File: config.mk
export PLATFORM = asap7
export DESIGN_NAME = ovi_bridge_flat
export DESIGN_NICKNAME = d
export VERILOG_FILES = /design/src/rtl/ovi_bridge_if.sv /design/src/rtl/ovi_bridge.sv /design/src/flat_wrapper.sv
export SDC_FILE = /design/constraint.sdc
export NUM_CORES = 1
export LEC_CHECK = 0
export ABC_AREA = 1
export BUFFER_PORTS_ARGS = -buffer_cell BUFx3_ASAP7_75t_R
export CORE_AREA = 1 1 56.1 56.3
export CORNER = BC
export CTS_CLUSTER_SIZE = 30
export DETAILED_ROUTE_END_ITERATION = 12
export DIE_AREA = 0 0 57.1 57.3
export PLACE_DENSITY = 0.3
export SLEW_MARGIN = 20
export SYNTH_ARGS = -nofsm -noshare
export SYNTH_HDL_FRONTEND = slang
export SYNTH_SLANG_ARGS = --single-unit
File: constraint.sdc
# times in ps, capacitances in fF
create_clock -name CLK -period 273 [get_ports CLK]
set_input_delay 81.9 -clock CLK [delete_from_list [all_inputs] [get_ports CLK]]
set_output_delay 81.9 -clock CLK [all_outputs]
set_load 1 [all_outputs]
File: src/rtl/ovi_bridge_if.sv
// Core/VPU-facing bus bundle for the OVI bridge; field layouts are documented on ovi_bridge.
// The slave modport is the bridge side, the master modport is the core/VPU environment side.
interface ovi_bridge_if;
    logic [136:0] CORE_ISSUE;
    logic         CORE_HALT;
    logic [90:0]  CORE_COMPLETED;
    logic [141:0] VPU_ISSUE;
    logic         VPU_ISSUE_CREDIT;
    logic [6:0]   VPU_DISPATCH;
    logic [90:0]  VPU_COMPLETED;
    logic         VPU_SYNC_START;
    logic [20:0]  VPU_MEMOP;
    logic [611:0] VPU_LOAD;
    logic [512:0] VPU_STORE;
    logic         VPU_STORE_CREDIT;
    logic [66:0]  VPU_MASK_IDX;
    logic         VPU_MASK_IDX_CREDIT;

    modport slave (
        input  CORE_ISSUE, VPU_ISSUE_CREDIT, VPU_COMPLETED, VPU_SYNC_START,
               VPU_STORE, VPU_MASK_IDX,
        output CORE_HALT, CORE_COMPLETED, VPU_ISSUE, VPU_DISPATCH, VPU_MEMOP,
               VPU_LOAD, VPU_STORE_CREDIT, VPU_MASK_IDX_CREDIT
    );

    modport master (
        output CORE_ISSUE, VPU_ISSUE_CREDIT, VPU_COMPLETED, VPU_SYNC_START,
               VPU_STORE, VPU_MASK_IDX,
        input  CORE_HALT, CORE_COMPLETED, VPU_ISSUE, VPU_DISPATCH, VPU_MEMOP,
               VPU_LOAD, VPU_STORE_CREDIT, VPU_MASK_IDX_CREDIT
    );
endinterface

File: src/rtl/ovi_bridge.sv
// OVI adapter: core issue -> VPU issue/dispatch, completion return, memory/store/mask handshake closure.
// Issue 1 cycle, dispatch 2, all other responses 1; core is halted on no credits, full scoreboard or full memq.
module ovi_bridge #(
    parameter int INIT_ISSUE_CREDITS = 0,
    parameter int SB_DEPTH           = 32,
    parameter int MEMQ_DEPTH         = 8
) (
    input  logic        CLK,
    input  logic        RESET,
    ovi_bridge_if.slave bus
);
    localparam int PTR_W = (MEMQ_DEPTH > 1) ? $clog2(MEMQ_DEPTH) : 1;
    localparam int CNT_W = $clog2(MEMQ_DEPTH + 1);

    typedef struct packed {
        logic        vld;
        logic [31:0] instr;
        logic [63:0] scalar_opnd;
        logic [39:0] vcsr;
    } core_issue_t;

    typedef struct packed {
        logic        vld;
        logic [31:0] instr;
        logic [4:0]  sb_id;
        logic [63:0] scalar_opnd;
        logic [39:0] vcsr;
    } vpu_issue_t;

    core_issue_t iss;
    vpu_issue_t  issue_q;

    logic [5:0]       credits;
    logic [5:0]       outstanding;
    logic [4:0]       next_sb;
    logic [4:0]       memq [MEMQ_DEPTH];
    logic [PTR_W-1:0] wr_ptr;
    logic [PTR_W-1:0] rd_ptr;
    logic [CNT_W-1:0] memq_cnt;

    logic        disp_vld;
    logic [4:0]  disp_sb;
    logic [90:0] cmp_q;
    logic        memop_vld;
    logic [4:0]  memop_sb;
    logic        st_credit;
    logic        mk_credit;

    logic core_halt, accept, push, pop, memq_empty, cmp_vld, cmp_dec;
    logic unused_bits;

    assign iss        = bus.CORE_ISSUE;
    assign memq_empty = (memq_cnt == '0);
    assign core_halt  = (credits == 6'd0) || (outstanding == 6'(SB_DEPTH))
                     || (memq_cnt == CNT_W'(MEMQ_DEPTH));
    assign accept     = iss.vld && !core_halt && !RESET;
    assign push       = accept && ((iss.instr[6:0] == 7'b0000111) || (iss.instr[6:0] == 7'b0100111));
    assign pop        = bus.VPU_SYNC_START && !memq_empty;
    assign cmp_vld    = bus.VPU_COMPLETED[90];
    // Guards against a stray completion driving outstanding below zero.
    assign cmp_dec    = cmp_vld && ((outstanding != 6'd0) || accept);
    assign unused_bits = ^{bus.VPU_STORE[511:0], bus.VPU_MASK_IDX[65:0]};

    always_ff @(posedge CLK) begin
        if (push) begin
            memq[wr_ptr] <= next_sb;
        end
    end

    always_ff @(posedge CLK) begin
        if (RESET) begin
            credits     <= 6'(INIT_ISSUE_CREDITS);
            outstanding <= '0;
            next_sb     <= '0;
            wr_ptr      <= '0;
            rd_ptr      <= '0;
            memq_cnt    <= '0;
            issue_q     <= '0;
            disp_vld    <= 1'b0;
            disp_sb     <= '0;
            cmp_q       <= '0;
            memop_vld   <= 1'b0;
            memop_sb    <= '0;
            st_credit   <= 1'b0;
            mk_credit   <= 1'b0;
        end else begin
            case ({accept, bus.VPU_ISSUE_CREDIT})
                2'b10:   credits <= credits - 6'd1;
                2'b01:   credits <= (credits == 6'd63) ? credits : credits + 6'd1;
                default: credits <= credits;
            endcase

            if (accept && !cmp_dec) begin
                outstanding <= outstanding + 6'd1;
            end else if (!accept && cmp_dec) begin
                outstanding <= outstanding - 6'd1;
            end

            issue_q.vld <= accept;
            if (accept) begin
                issue_q.instr       <= iss.instr;
                issue_q.sb_id       <= next_sb;
                issue_q.scalar_opnd <= iss.scalar_opnd;
                issue_q.vcsr        <= iss.vcsr;
                next_sb             <= next_sb + 5'd1;
            end

            // Everything is non-speculative, so each issue is followed by a senior dispatch.
            disp_vld <= issue_q.vld;
            disp_sb  <= issue_q.vld ? issue_q.sb_id : 5'd0;

            cmp_q <= cmp_vld ? bus.VPU_COMPLETED : 91'd0;

            if (push) begin
                wr_ptr <= (wr_ptr == PTR_W'(MEMQ_DEPTH - 1)) ? '0 : wr_ptr + 1'b1;
            end
            if (pop) begin
                rd_ptr <= (rd_ptr == PTR_W'(MEMQ_DEPTH - 1)) ? '0 : rd_ptr + 1'b1;
            end
            if (push && !pop) begin
                memq_cnt <= memq_cnt + 1'b1;
            end else if (pop && !push) begin
                memq_cnt <= memq_cnt - 1'b1;
            end

            memop_vld <= bus.VPU_SYNC_START;
            memop_sb  <= pop ? memq[rd_ptr] : 5'd0;

            st_credit <= bus.VPU_STORE[512];
            mk_credit <= bus.VPU_MASK_IDX[66];
        end
    end

    assign bus.CORE_HALT           = core_halt;
    assign bus.VPU_ISSUE           = issue_q;
    assign bus.VPU_DISPATCH        = {1'b0, disp_vld, disp_sb};
    assign bus.CORE_COMPLETED      = cmp_q;
    assign bus.VPU_MEMOP           = {memop_vld, memop_sb, 15'd0};
    assign bus.VPU_LOAD            = '0;
    assign bus.VPU_STORE_CREDIT    = st_credit;
    assign bus.VPU_MASK_IDX_CREDIT = mk_credit;
endmodule

File: src/flat_wrapper.sv
// flat-port wrapper written by rule: the top's interface ports become plain ports
module ovi_bridge_flat 
#(
    parameter int INIT_ISSUE_CREDITS = 0,
    parameter int SB_DEPTH           = 32,
    parameter int MEMQ_DEPTH         = 8
)
  (CLK, RESET, bus_CORE_ISSUE, bus_VPU_ISSUE_CREDIT, bus_VPU_COMPLETED, bus_VPU_SYNC_START, bus_VPU_STORE, bus_VPU_MASK_IDX, bus_CORE_HALT, bus_CORE_COMPLETED, bus_VPU_ISSUE, bus_VPU_DISPATCH, bus_VPU_MEMOP, bus_VPU_LOAD, bus_VPU_STORE_CREDIT, bus_VPU_MASK_IDX_CREDIT);
  ovi_bridge_if bus_i ();
  input  logic CLK;
  input  logic RESET;
  input wire logic [$bits(bus_i.CORE_ISSUE)-1:0] bus_CORE_ISSUE;
  input wire logic [$bits(bus_i.VPU_ISSUE_CREDIT)-1:0] bus_VPU_ISSUE_CREDIT;
  input wire logic [$bits(bus_i.VPU_COMPLETED)-1:0] bus_VPU_COMPLETED;
  input wire logic [$bits(bus_i.VPU_SYNC_START)-1:0] bus_VPU_SYNC_START;
  input wire logic [$bits(bus_i.VPU_STORE)-1:0] bus_VPU_STORE;
  input wire logic [$bits(bus_i.VPU_MASK_IDX)-1:0] bus_VPU_MASK_IDX;
  output wire logic [$bits(bus_i.CORE_HALT)-1:0] bus_CORE_HALT;
  output wire logic [$bits(bus_i.CORE_COMPLETED)-1:0] bus_CORE_COMPLETED;
  output wire logic [$bits(bus_i.VPU_ISSUE)-1:0] bus_VPU_ISSUE;
  output wire logic [$bits(bus_i.VPU_DISPATCH)-1:0] bus_VPU_DISPATCH;
  output wire logic [$bits(bus_i.VPU_MEMOP)-1:0] bus_VPU_MEMOP;
  output wire logic [$bits(bus_i.VPU_LOAD)-1:0] bus_VPU_LOAD;
  output wire logic [$bits(bus_i.VPU_STORE_CREDIT)-1:0] bus_VPU_STORE_CREDIT;
  output wire logic [$bits(bus_i.VPU_MASK_IDX_CREDIT)-1:0] bus_VPU_MASK_IDX_CREDIT;
  assign bus_i.CORE_ISSUE = bus_CORE_ISSUE;
  assign bus_i.VPU_ISSUE_CREDIT = bus_VPU_ISSUE_CREDIT;
  assign bus_i.VPU_COMPLETED = bus_VPU_COMPLETED;
  assign bus_i.VPU_SYNC_START = bus_VPU_SYNC_START;
  assign bus_i.VPU_STORE = bus_VPU_STORE;
  assign bus_i.VPU_MASK_IDX = bus_VPU_MASK_IDX;
  assign bus_CORE_HALT = bus_i.CORE_HALT;
  assign bus_CORE_COMPLETED = bus_i.CORE_COMPLETED;
  assign bus_VPU_ISSUE = bus_i.VPU_ISSUE;
  assign bus_VPU_DISPATCH = bus_i.VPU_DISPATCH;
  assign bus_VPU_MEMOP = bus_i.VPU_MEMOP;
  assign bus_VPU_LOAD = bus_i.VPU_LOAD;
  assign bus_VPU_STORE_CREDIT = bus_i.VPU_STORE_CREDIT;
  assign bus_VPU_MASK_IDX_CREDIT = bus_i.VPU_MASK_IDX_CREDIT;
  ovi_bridge #(.INIT_ISSUE_CREDITS(INIT_ISSUE_CREDITS), .SB_DEPTH(SB_DEPTH), .MEMQ_DEPTH(MEMQ_DEPTH)) u_core (.CLK(CLK), .RESET(RESET), .bus(bus_i));
endmodule
## Yosys cells after proc, flatten, opt, wreduce, memory -nomap -nowiden

Memory sizes are Yosys's and may differ from the RTL's. A register that Yosys moved wholly into a read port is not among the register bits.
Cells that the tools add are included.

| operators by class | value |
|---|---|
| multipliers | 0 |
| eq/ne operators | 10 |
| div/mod/pow operators | 0 |
| shift-type cells | 0 |
| add/subtract/negate cells | 9 |
| order comparisons | 0 |
| reductions and logical operators | 30 |
| multiplexer cells | 11 |
| bitwise logic cells | 3 |

Operators by type and width:

| operator | count |
|---|---|
| $mux 91 | 1 |
| $mux 6 | 3 |
| $add 6x1->6 const B | 2 |
| $eq 6x6->1 const B | 2 |
| $pmux 6 s2 | 1 |
| $sub 6x1->6 const B | 2 |
| $logic_and 1x1->1 | 9 |
| $mux 4 | 2 |
| $eq 7x3->1 const B | 1 |
| $eq 7x6->1 const B | 1 |
| $logic_not 1->1 | 7 |
| $add 3x1->3 const B | 2 |
| $eq 3x3->1 const B | 2 |
| $logic_not 6->1 | 1 |
| $mux 3 | 2 |
| $reduce_bool 2->1 | 3 |
| $reduce_bool 6->1 | 1 |
| $reduce_or 2->1 | 3 |
| $add 5x1->5 const B | 1 |
| $add 4x1->4 const B | 1 |
| $eq 4x4->1 const B | 1 |
| $logic_not 4->1 | 1 |
| $logic_or 1x1->1 | 4 |
| $sub 4x1->4 const B | 1 |
| 6 further kinds | 9 |

| storage, ports and cells | value |
|---|---|
| output and inout port bits | 876 |
| memory bits (writable) | 40 |
| memories kept | 1 |
| ROM bits | 0 |
| bits in latches | 0 |
| logic and storage cells | 82 |
| input bits | 812 |
| flip-flop bits (word level) | 269 |

Memory list:

| name | words | width | rd ports | clocked after Yosys merged registers in | write ports | RTL line | RTL |
|---|---|---|---|---|---|---|---|
| u_core.memq | 8 | 5 | 1 | 1 | 1 | ovi_bridge.sv:36 | `logic [4:0] memq [MEMQ_DEPTH];` |

## Longest topological paths before layout

Gate-level depths: netlist of run 1.

| depth | value |
|---|---|
| word-level depth | 11 |
| depth in mapped cells | 14 |
| gate-level depth less buffers | 14 |

## Least setup slack after synthesis of run 1

Ideal clock, no wire load.

| timing path | value |
|---|---|
| path kind | in2reg |
| start point | input port RESET |
| end point | register u_core.memq_cnt[3] |
| arrival time | 280.2 ps |
| path buffers | 0 |
| setup time | 15.3 ps |
| data required time | 257.7 ps |
| slack | -22.5 ps |
| stages on the path | 13 |
| cells stage by stage | INVx2 AND2x2 NAND3x2 NOR2x2 AND2x2 INVx2 FAx1 INVx1 FAx1 NAND2x1 OAI21x1 NAND2x1 AND3x1 |

| on the way | value |
|---|---|
| longest elaborated chain between the ends | 6 |
| elaborated cells between the ends (all ways) | 8 |
| classes of those cells | mux (1); reduce/logical (7) |

RTL lines:

| what | RTL line | RTL |
|---|---|---|
| start, declared | flat_wrapper.sv:11 | `input logic RESET;` |
| $logic_not 1->1 | ovi_bridge.sv:56 | `assign accept = iss.vld && !core_halt && !RESET;` |
| $logic_and 1x1->1 | ovi_bridge.sv:56 |  |
| $logic_and 1x1->1 | ovi_bridge.sv:57 | `assign push = accept && ((iss.instr[6:0] == 7'b0000111) \|\| (iss.instr[6:0] == 7'b0100111));` |
| $logic_not 1->1 | ovi_bridge.sv:122 | `end else if (pop && !push) begin` |
| $logic_and 1x1->1 | ovi_bridge.sv:122 |  |
| $reduce_bool 2->1 (no source line) | -- |  |
| end signal, assigned | ovi_bridge.sv:121 | `memq_cnt <= memq_cnt + 1'b1;` |
| end signal, assigned | ovi_bridge.sv:123 | `memq_cnt <= memq_cnt - 1'b1;` |
| end, declared | ovi_bridge.sv:39 | `logic [CNT_W-1:0] memq_cnt;` |

Several ways; a longest one is shown, not always the timed one.
A chain may end at the register's enable or synchronous reset.

## Worst setup path after layout of run 1

| timing path | value |
|---|---|
| start point | register u_core.credits[0] |
| end point | output port bus_CORE_HALT |

| on the way | value |
|---|---|
| longest elaborated chain between the ends | 3 |

RTL lines:

| what | RTL line | RTL |
|---|---|---|
| start, declared | ovi_bridge.sv:33 | `logic [5:0] credits;` |
| start signal, assigned | ovi_bridge.sv:72 | `credits <= 6'(INIT_ISSUE_CREDITS);` |
| start signal, assigned | ovi_bridge.sv:88 | `2'b10: credits <= credits - 6'd1;` |
| start signal, assigned | ovi_bridge.sv:89 | `2'b01: credits <= (credits == 6'd63) ? credits : credits + 6'd1;` |
| $logic_not 6->1 | ovi_bridge.sv:54 | `assign core_halt = (credits == 6'd0) \|\| (outstanding == 6'(SB_DEPTH))` |
| $logic_or 1x1->1 | ovi_bridge.sv:54 |  |
| $logic_or 1x1->1 | ovi_bridge.sv:55 | `\|\| (memq_cnt == CNT_W'(MEMQ_DEPTH));` |
| end, declared | flat_wrapper.sv:18 | `output wire logic [$bits(bus_i.CORE_HALT)-1:0] bus_CORE_HALT;` |

Every way passes these cells.

==> summary.txt, run 1 <==
Synth
  • Main synth FF type: DFFHQNx1
  • Top-area cell type share of the netlist area: 41.80%
  • Post-Syn Instances: 1987
  • Synth Area per Inst: around 0.11 um2
  • Mapped Area: between 200 and 250 um2
  • Synth top cells by count: 709 x BUFx2, 314 x DFFHQNx1, 291 x INVx1
  • Ys async rst share: 0%
  • #FFs+latches synth: 314
  • Count leader, synth: BUFx2
  • Yosys top cell by area: DFFHQNx1
  • Part of the Yosys area used for sequential elements: 41.80%
  • Library cells used by synthesis: 30
  • Yosys warning count: 1
  • Synth top area cells: DFFHQNx1 42%, BUFx2 24%, AND3x1 9.6%, AO21x1 8.0%, INVx1 5.8%

Flow run
  • Max-cap violations: 0

STA
  • Hold_ws: 20.39 ps
  • Min cycle time layout: 277.2 ps
  • RSZ-0062 raised after global routing: yes
  • Final Slew Violations: 0
  • Final setup skew: 8.051 ps
  • Worst-margin pin slew: ~190 ps
  • Relative slew slack: 41.41%
  • Hold Violations, Final: 0
  • Final worst slack: -4.168 ps
  • Max Fclk: around 3600 MHz
  • Fin Setup TNS: -4.168 ps
  • Final setup violation count: 1
  • Final period utilization: 101.5%

Hold path
  • Hold Crit Class: primary input to flip-flop

Setup path
  • Worst-path fanout max: 2
  • Slowest stage cell on the critical path: DFFHQNx1
  • Reg2reg end: u_core.memq_cnt[3]
  • Critical R2R Launch: u_core.credits[0]
  • CP endpoint: bus_CORE_HALT
  • Reg2reg setup slack: 4 ps
  • CP arrival: 195 ps
  • Critical path's largest stage delay: 46 ps
  • Cell count of the worst reg-to-reg path: 16
  • WP data required: ~190 ps
  • Crit path kind: flip-flop to primary output
  • Worst path cell trace: NAND3x2, NOR2x2, NOR2x2, BUFx3, NAND2x2, BUFx3
  • Critical path launch point: u_core.credits[0]
  • Kind of end point of the critical path: primary output
  • CP Launch Type: flip-flop

Drt
  • DRC Markers: 0
  • Drt pass-1 iters: 4
  • Post-DR wirelength/cell: 2.340 um
  • Initial DRC Count: 150
  • Post-route ant nets: 0
  • Post-Route WL: 7308 um
  • Vias per inst: 4.921
  • Vias: 15370

Global routing
  • GR Overflow Total: 0
  • First-pass GRT wire length: 9797 um
  • Vias in the first global route: between 10000 and 15000
  • GRT Total Usage: around 2.5%
  • Pin count of the biggest net entering global routing: 73

Floorplanning
  • Core box area: 3031 um2
  • Die ar.: 3272 um2
  • Die Height: 57.30 um
  • Die X: 57.10 um
  • Core Rows: 204
  • Starting Density: between 7 and 8%
  • Top-Level Pins: 1688

Clock network
  • CTS Root Cell: BUFx16f
  • Clock latency on the worst-skew pair: 71 ps
  • Clock Sinks: 314
  • TritonCTS clock tree: built
  • Max Buffers Root-to-Sink: 3
  • CTS clk-pin slew, worst paths: 15 ps
  • H-tree depth: 1
  • TritonCTS buffer count: 23

Placement
  • Pre-CTS WS: -44.66 ps
  • Port buffer count: 481
  • Final GP Congestion: 0.5402
  • Final HPWL DP: 5683 um

Final layout
  • Share of layout cells above drive strength 1: a little over a quarter
  • FF+latch area: 91.59 um2
  • Layout area overhead: 26.78%
  • Nets: 3311
  • Layout filler cell count: ~11000
  • # diodes: 0
  • Multi-input logic area: ~62 um2

Power and ir drop
  • Pwr/cell area: ~23000 nW/um2
  • Final total power: 6394 uW
  • Leakage: approximately 0.16 uW
  • VDD IR max: 0.007795 V

Outcome
  • Failing checks: setup timing
  • Outcome: complete, but fails checks
==> per-layer routing <==
layer	track usage (%)	routed length (um)	up-vias	part of all wire, %
M7	0	0	-	0
M6	0	0	0	0
M5	1.507	775	0	11
M4	1.995	1137	642	16
M3	4.106	2748	1443	38
M2	5.008	2647	7392	36
M1	-	-	5892	-
==> power by group <==
part | leakage [uW] | internal [uW] | total (uW) | switching [uW]
sequential | 0.0496 | 2190 | 2290 | 98.3
clock | 0.0131 | 1340 | 2140 | 797
combinational | 0.0999 | 975 | 1960 | 988
==> sequential cells by signal, summed over array words and instances, names as in the netlist, 5 cells and up <==
signal,flops
u_core.memq,40
u_core.bus.CORE_COMPLETED,91
u_core.outstanding,6
u_core.credits,6
u_core.bus.VPU_ISSUE,142
u_core.next_sb,5
u_core.disp_sb,5
u_core.memop_sb,5
==> final cells by class <==
cell class / count / area share [%]
Sequential cell: 314 / 32.98
Timing Repair Buffer: 570 / 18.43
Tie cell: 628 / 9.892
Tap cell: 614 / 6.448
Inverter: 296 / 4.720
Clock buffer: 34 / 4.342
Multi-Input combinational cell: 661 / 22.48
Clock inverter: 6 / 0.6983
==> stage by stage <==
| stage | util (%) | instances | instance area, um2 |
|---|---|---|---|
| after CTS | 9.145 | 3121 | 277.2 |
| after floorplan | - | 2614 | 246.7 |
| after global routing | 9.162 | 3123 | 277.7 |
| after global placement | 8.659 | 3074 | 262.5 |
| final | 9.162 | 3123 | 277.7 |
| after detailed placement | 8.659 | 3074 | 262.5 |
==> cells by family (layout without fill, tap and decap cells) <==
kind of cell / Yosys count / count (layout) / share of synthesized area [%]
AO/OA/AOI/OAI: 270 / 270 / 11.53
XOR/XNOR: 6 / 6 / 0.4393
adder cells (fa/ha/maj): 5 / 5 / 0.4660
buffers and inverters: 1011 / 906 / 29.78
flip-flops: 314 / 314 / 41.80
other: 1 / 628 / 0.01997
AND/OR/NAND/NOR: 380 / 380 / 15.96
==> worst min path at each step <==
| stage | startpoint | end | slack [ps] | cells after the start |
|---|---|---|---|---|
| finish | bus_VPU_MASK_IDX[66] | u_core.bus.VPU_MASK_IDX_CREDIT | 20 | 2 |
| global route | bus_VPU_MASK_IDX[66] | u_core.bus.VPU_MASK_IDX_CREDIT | 13 | 2 |
| CTS | bus_VPU_MASK_IDX[66] | u_core.bus.VPU_MASK_IDX_CREDIT | 1 | 2 |
| detailed placement | u_core.memq_cnt[1] | u_core.memq_cnt[1] | 39 | 1 |
| global placement | u_core.memq_cnt[1] | u_core.memq_cnt[1] | 39 | 1 |
| floorplan | u_core.memq_cnt[1] | u_core.memq_cnt[1] | 37 | 1 |
==> what timing repair did <==
| action | 4_1_cts | 5_1_grt |
|---|---|---|
| gates cloned | 0 | 1 |
| hold buffers | 1 | 0 |
| hold endpoints to repair | 1 | 0 |
| pin swaps | 7 | 6 |
| setup endpoints to repair | 1 | 36 |
| setup buffers | 6 | 1 |
| resized for setup | 2 | 5 |
==> worst max-delay path, delay by kind of cell (launching register included) <==
kind                   cells  cell delay, ps
and+or+nand+nor            4              48
DFF                        1              46
buffers and inverters      2              28
==> layout by cell type, fill, tap and decap left out, types with 3 or more instances in the layout <==
master	count
NOR3x1	3
OA21x2	31
AND4x1	5
AND2x2	10
BUFx4f	5
AND3x1	240
OR4x1	6
INVx2	5
BUFx24	22
FAx1	5
XNOR2x2	3
BUFx12	4
XOR2x2	3
AOI21x1	18
OAI21x1	12
NAND2x2	5
DFFHQNx1	312
OA211x2	5
BUFx6f	15
BUFx3	550
AO21x1	201
NOR2x2	6
NAND2x1	22
NOR2x1	72
INVx1	289
BUFx16f	4
TIELOx1	628
(Power assumes the default switching activity.)
==> run 2: changes to the inputs <==
--- a/config.mk
+++ b/config.mk
@@ -6,7 +6,7 @@
 export NUM_CORES = 1
 export LEC_CHECK = 0
 export ABC_AREA = 1
-export BUFFER_PORTS_ARGS = -buffer_cell BUFx3_ASAP7_75t_R
+export BUFFER_PORTS_ARGS = -buffer_cell BUFx2_ASAP7_75t_R
 export CORE_AREA = 1 1 56.1 56.3
 export CORNER = BC
 export CTS_CLUSTER_SIZE = 30
==> run 2 against run 1 <==
  * The flow still finishes with violations (setup timing)
  * Clock skew grew 7.9 ps
  * Routed wire length fell by 1.0%
  * Via count up 1.1%
  * Count of clock-buffer cells in the layout stayed put
  * Cell area decreased by 0.92%
==> summary.txt, run 2 (synthesis gave the netlist of run 1 again) <==
Placement
  • Number of placed instances, taps included: 3067 (-0.23%)
  • Port buffer count: 481 (unchanged)
  • Final HPWL DP: 5594 um (-1.6%)
  • Placed cell areas: 254.7 um2 (-3.0%)
  • Final GP Congestion: 0.5406 (about the same)

Outcome
  • Outcome: complete, but fails checks
  • Failing checks: setup timing

Final layout
  • Share of layout cells above drive strength 1: 29.36% (+1.9 points)
  • Nets: 3375 (+1.9%)
  • Final instance area: 275.1 um2 (-0.92%)
  • Final Core Density: 9.078% (-0.084 points)
  • Most frequent cells in the layout: 628 x TIELOx1, 554 x BUFx2, 312 x DFFHQNx1, 289 x INVx1, 240 x AND3x1
  • Max reg flops: 142 (unchanged)
  • Layout area overhead: 25.61%
  • Final Non-Filler Cells: 3189 (+2.1%)
  • # diodes: 0 (unchanged)
  • Commonest non-fill, non-tap cell in the layout: TIELOx1

Power and ir drop
  • Pwr/cell area: 22840 nW/um2 (-0.79%)
  • Internal power: 4390 uW (-2.7%)
  • Clock power frac: 33.9% (+0.4 points)
  • Sequential Power Share: 36.5% (+0.7 points)
  • Logic pwr share: 29.7% (-1.0 points)
  • Sw frac: 30.15% (+0.69 points)
  • VDD IR max: 0.007830 V (+0.45%)
  • Leakage: 0.1537 uW (-5.5%)
  • Net Switching: 1895 uW (+0.61%)

STA
  • Worst-margin pin slew: 174.7 ps (-12.85 ps)
  • Final period utilization: 105.0% (+3.5 points)
  • Final setup violation count: 2 (+1)
  • Hold_ws: 17.51 ps (-2.882 ps)
  • Relative slew slack: 45.42% (+4.0 points)
  • RSZ-0062 raised after global routing: yes
  • Final worst slack: -13.62 ps (-9.456 ps)
  • Max Fclk: 3489 MHz (-3.3%)
  • Hold Violations, Final: 0 (unchanged)
  • Min cycle time layout: 286.6 ps (+9.456 ps)
  • Fin Setup TNS: -24.52 ps (-20.35 ps)
  • Final setup skew: 15.91 ps (+7.857 ps)
  • Final Slew Violations: 0 (unchanged)

Drt
  • Post-route ant nets: 0 (unchanged)
  • Post-Route WL: 7233 um (-1.0%)
  • Initial DRC Count: 228 (+52%)
  • M3 routed WL: 2752 um (+0.15%)
  • Vias per inst: 4.870 (-1.0%)
  • Vias: 15530 (+1.1%)
  • M4 Routed Length: 1072 um (-5.7%)
  • DRC Markers: 0 (unchanged)
  • Length of routed wiring on M2: 2664 um (+0.64%)
  • Drt pass-1 iters: 4 (unchanged)
  • Post-DR wirelength/cell: 2.268 um (-3.1%)

Hold path
  • Hold Path Stages: 2 (unchanged)
  • Hold Crit Class: primary input to flip-flop

Setup path
  • CP arrival: 205 ps (+9 ps)
  • Kind of end point of the critical path: primary output
  • Worst-path fanout max: 2 (unchanged)
  • Worst path cell trace: NAND3x2, NOR2x2, NOR2x2, BUFx3, NAND2x2, BUFx3
  • WP data required: 191 ps (about the same)
  • Cell count of the worst reg-to-reg path: 16 (unchanged)
  • Critical path's largest stage delay: 48 ps (+3 ps)
  • Crit path kind: flip-flop to primary output
  • Slowest stage cell on the critical path: DFFHQNx2
  • CP Launch Type: flip-flop

Floorplanning
  • Die X: 57.10 um (unchanged)
  • Core Rows: 204 (unchanged)
  • Top-Level Pins: 1688 (unchanged)
  • Die Height: 57.30 um (unchanged)
  • Core box area: 3031 um2 (unchanged)
  • Die ar.: 3272 um2 (unchanged)
  • Starting Density: 7.227% (unchanged)

Clock network
  • TritonCTS buffer count: 23 (unchanged)
  • TritonCTS clock tree: built
  • Clock latency on the worst-skew pair: 78 ps (+7 ps)
  • CTS clk-pin slew, worst paths: 18 ps (+3 ps)
  • Clock Sinks: 314 (unchanged)
  • Max Buffers Root-to-Sink: 3 (unchanged)
  • H-tree depth: 1 (unchanged)
  • CTS Root Cell: BUFx16f

Global routing
  • GRT Total Usage: 2.485% (-0.033 points)
  • GR Overflow Total: 0 (unchanged)
  • Vias in the first global route: 14870 (+0.020%)
  • Pin count of the biggest net entering global routing: 79 (+8.2%)
  • First-pass GRT wire length: 9745 um (-0.53%)

Flow run
  • Max-cap violations: 0 (unchanged)
run 2: path summary, 6_finish.rpt:
path / startpoint / endpoint / slack (ps)
hold / removal: bus_VPU_COMPLETED[12] / u_core.bus.CORE_COMPLETED[12] / 18
hold reg to reg: u_core.memq_cnt[1] / u_core.memq_cnt[1] / 39
setup / recovery: u_core.credits[2] / bus_CORE_HALT / -14
setup reg to reg: u_core.credits[2] / u_core.memq_cnt[3] / -11
run 2: worst max-delay path, delay by kind of cell, from the launching register on:
family        cells  cell delay (ps)
buf+inv           2               28
flops             1               48
simple gates      4               47
run 2: timing repair:
action | 4_1_cts | 5_1_grt
setup endpoints to repair | 45 | 9
setup buffers | 9 | 1
pin swaps | 4 | 7
hold buffers | 70 | 0
gates resized for setup | 13 | 6
endpoints found under the hold margin | 70 | 0
gates cloned | 1 | 0
run 2: layout make-up:
cell class,count,area [um2]
inverter,296,13.09
multi-input combinational,661,62.49
timing repair buffer,634,48.92
fill,11460,2756
clock inverter,8,1.983
tap,614,17.90
sequential,314,91.59
tie,628,27.47
clock buffer,34,11.69
run 2: power groups by stage:
| stage | Combinational (uW) | Sequential [uW] | Clock, uW |
|---|---|---|---|
| 4_1_cts | 1890 | 2290 | 2210 |
| 5_1_grt | 1990 | 2300 | 2260 |
| 3_5_place_dp | 1810 | 2350 | 0 |
| 2_1_floorplan | 1370 | 2360 | 0 |
| 3_3_place_gp | 1810 | 2350 | 0 |
| 6_report | 1870 | 2290 | 2130 |
run 2: per-stage QoR:
step,setup WS [ps],power (uW)
3_5_place_dp,-45.55,4157
5_1_grt,-29.97,6555
4_1_cts,-40.55,6392
3_3_place_gp,-45.86,4167
6_report,-13.62,6285
2_1_floorplan,-8.388,3736
run 2: metal layers:
layer,track usage (%),vias up
M1,-,6022
M2,5.055,7470
M3,4.104,1394
M4,1.768,643
M5,1.498,2
M6,0,0
M7,0,-
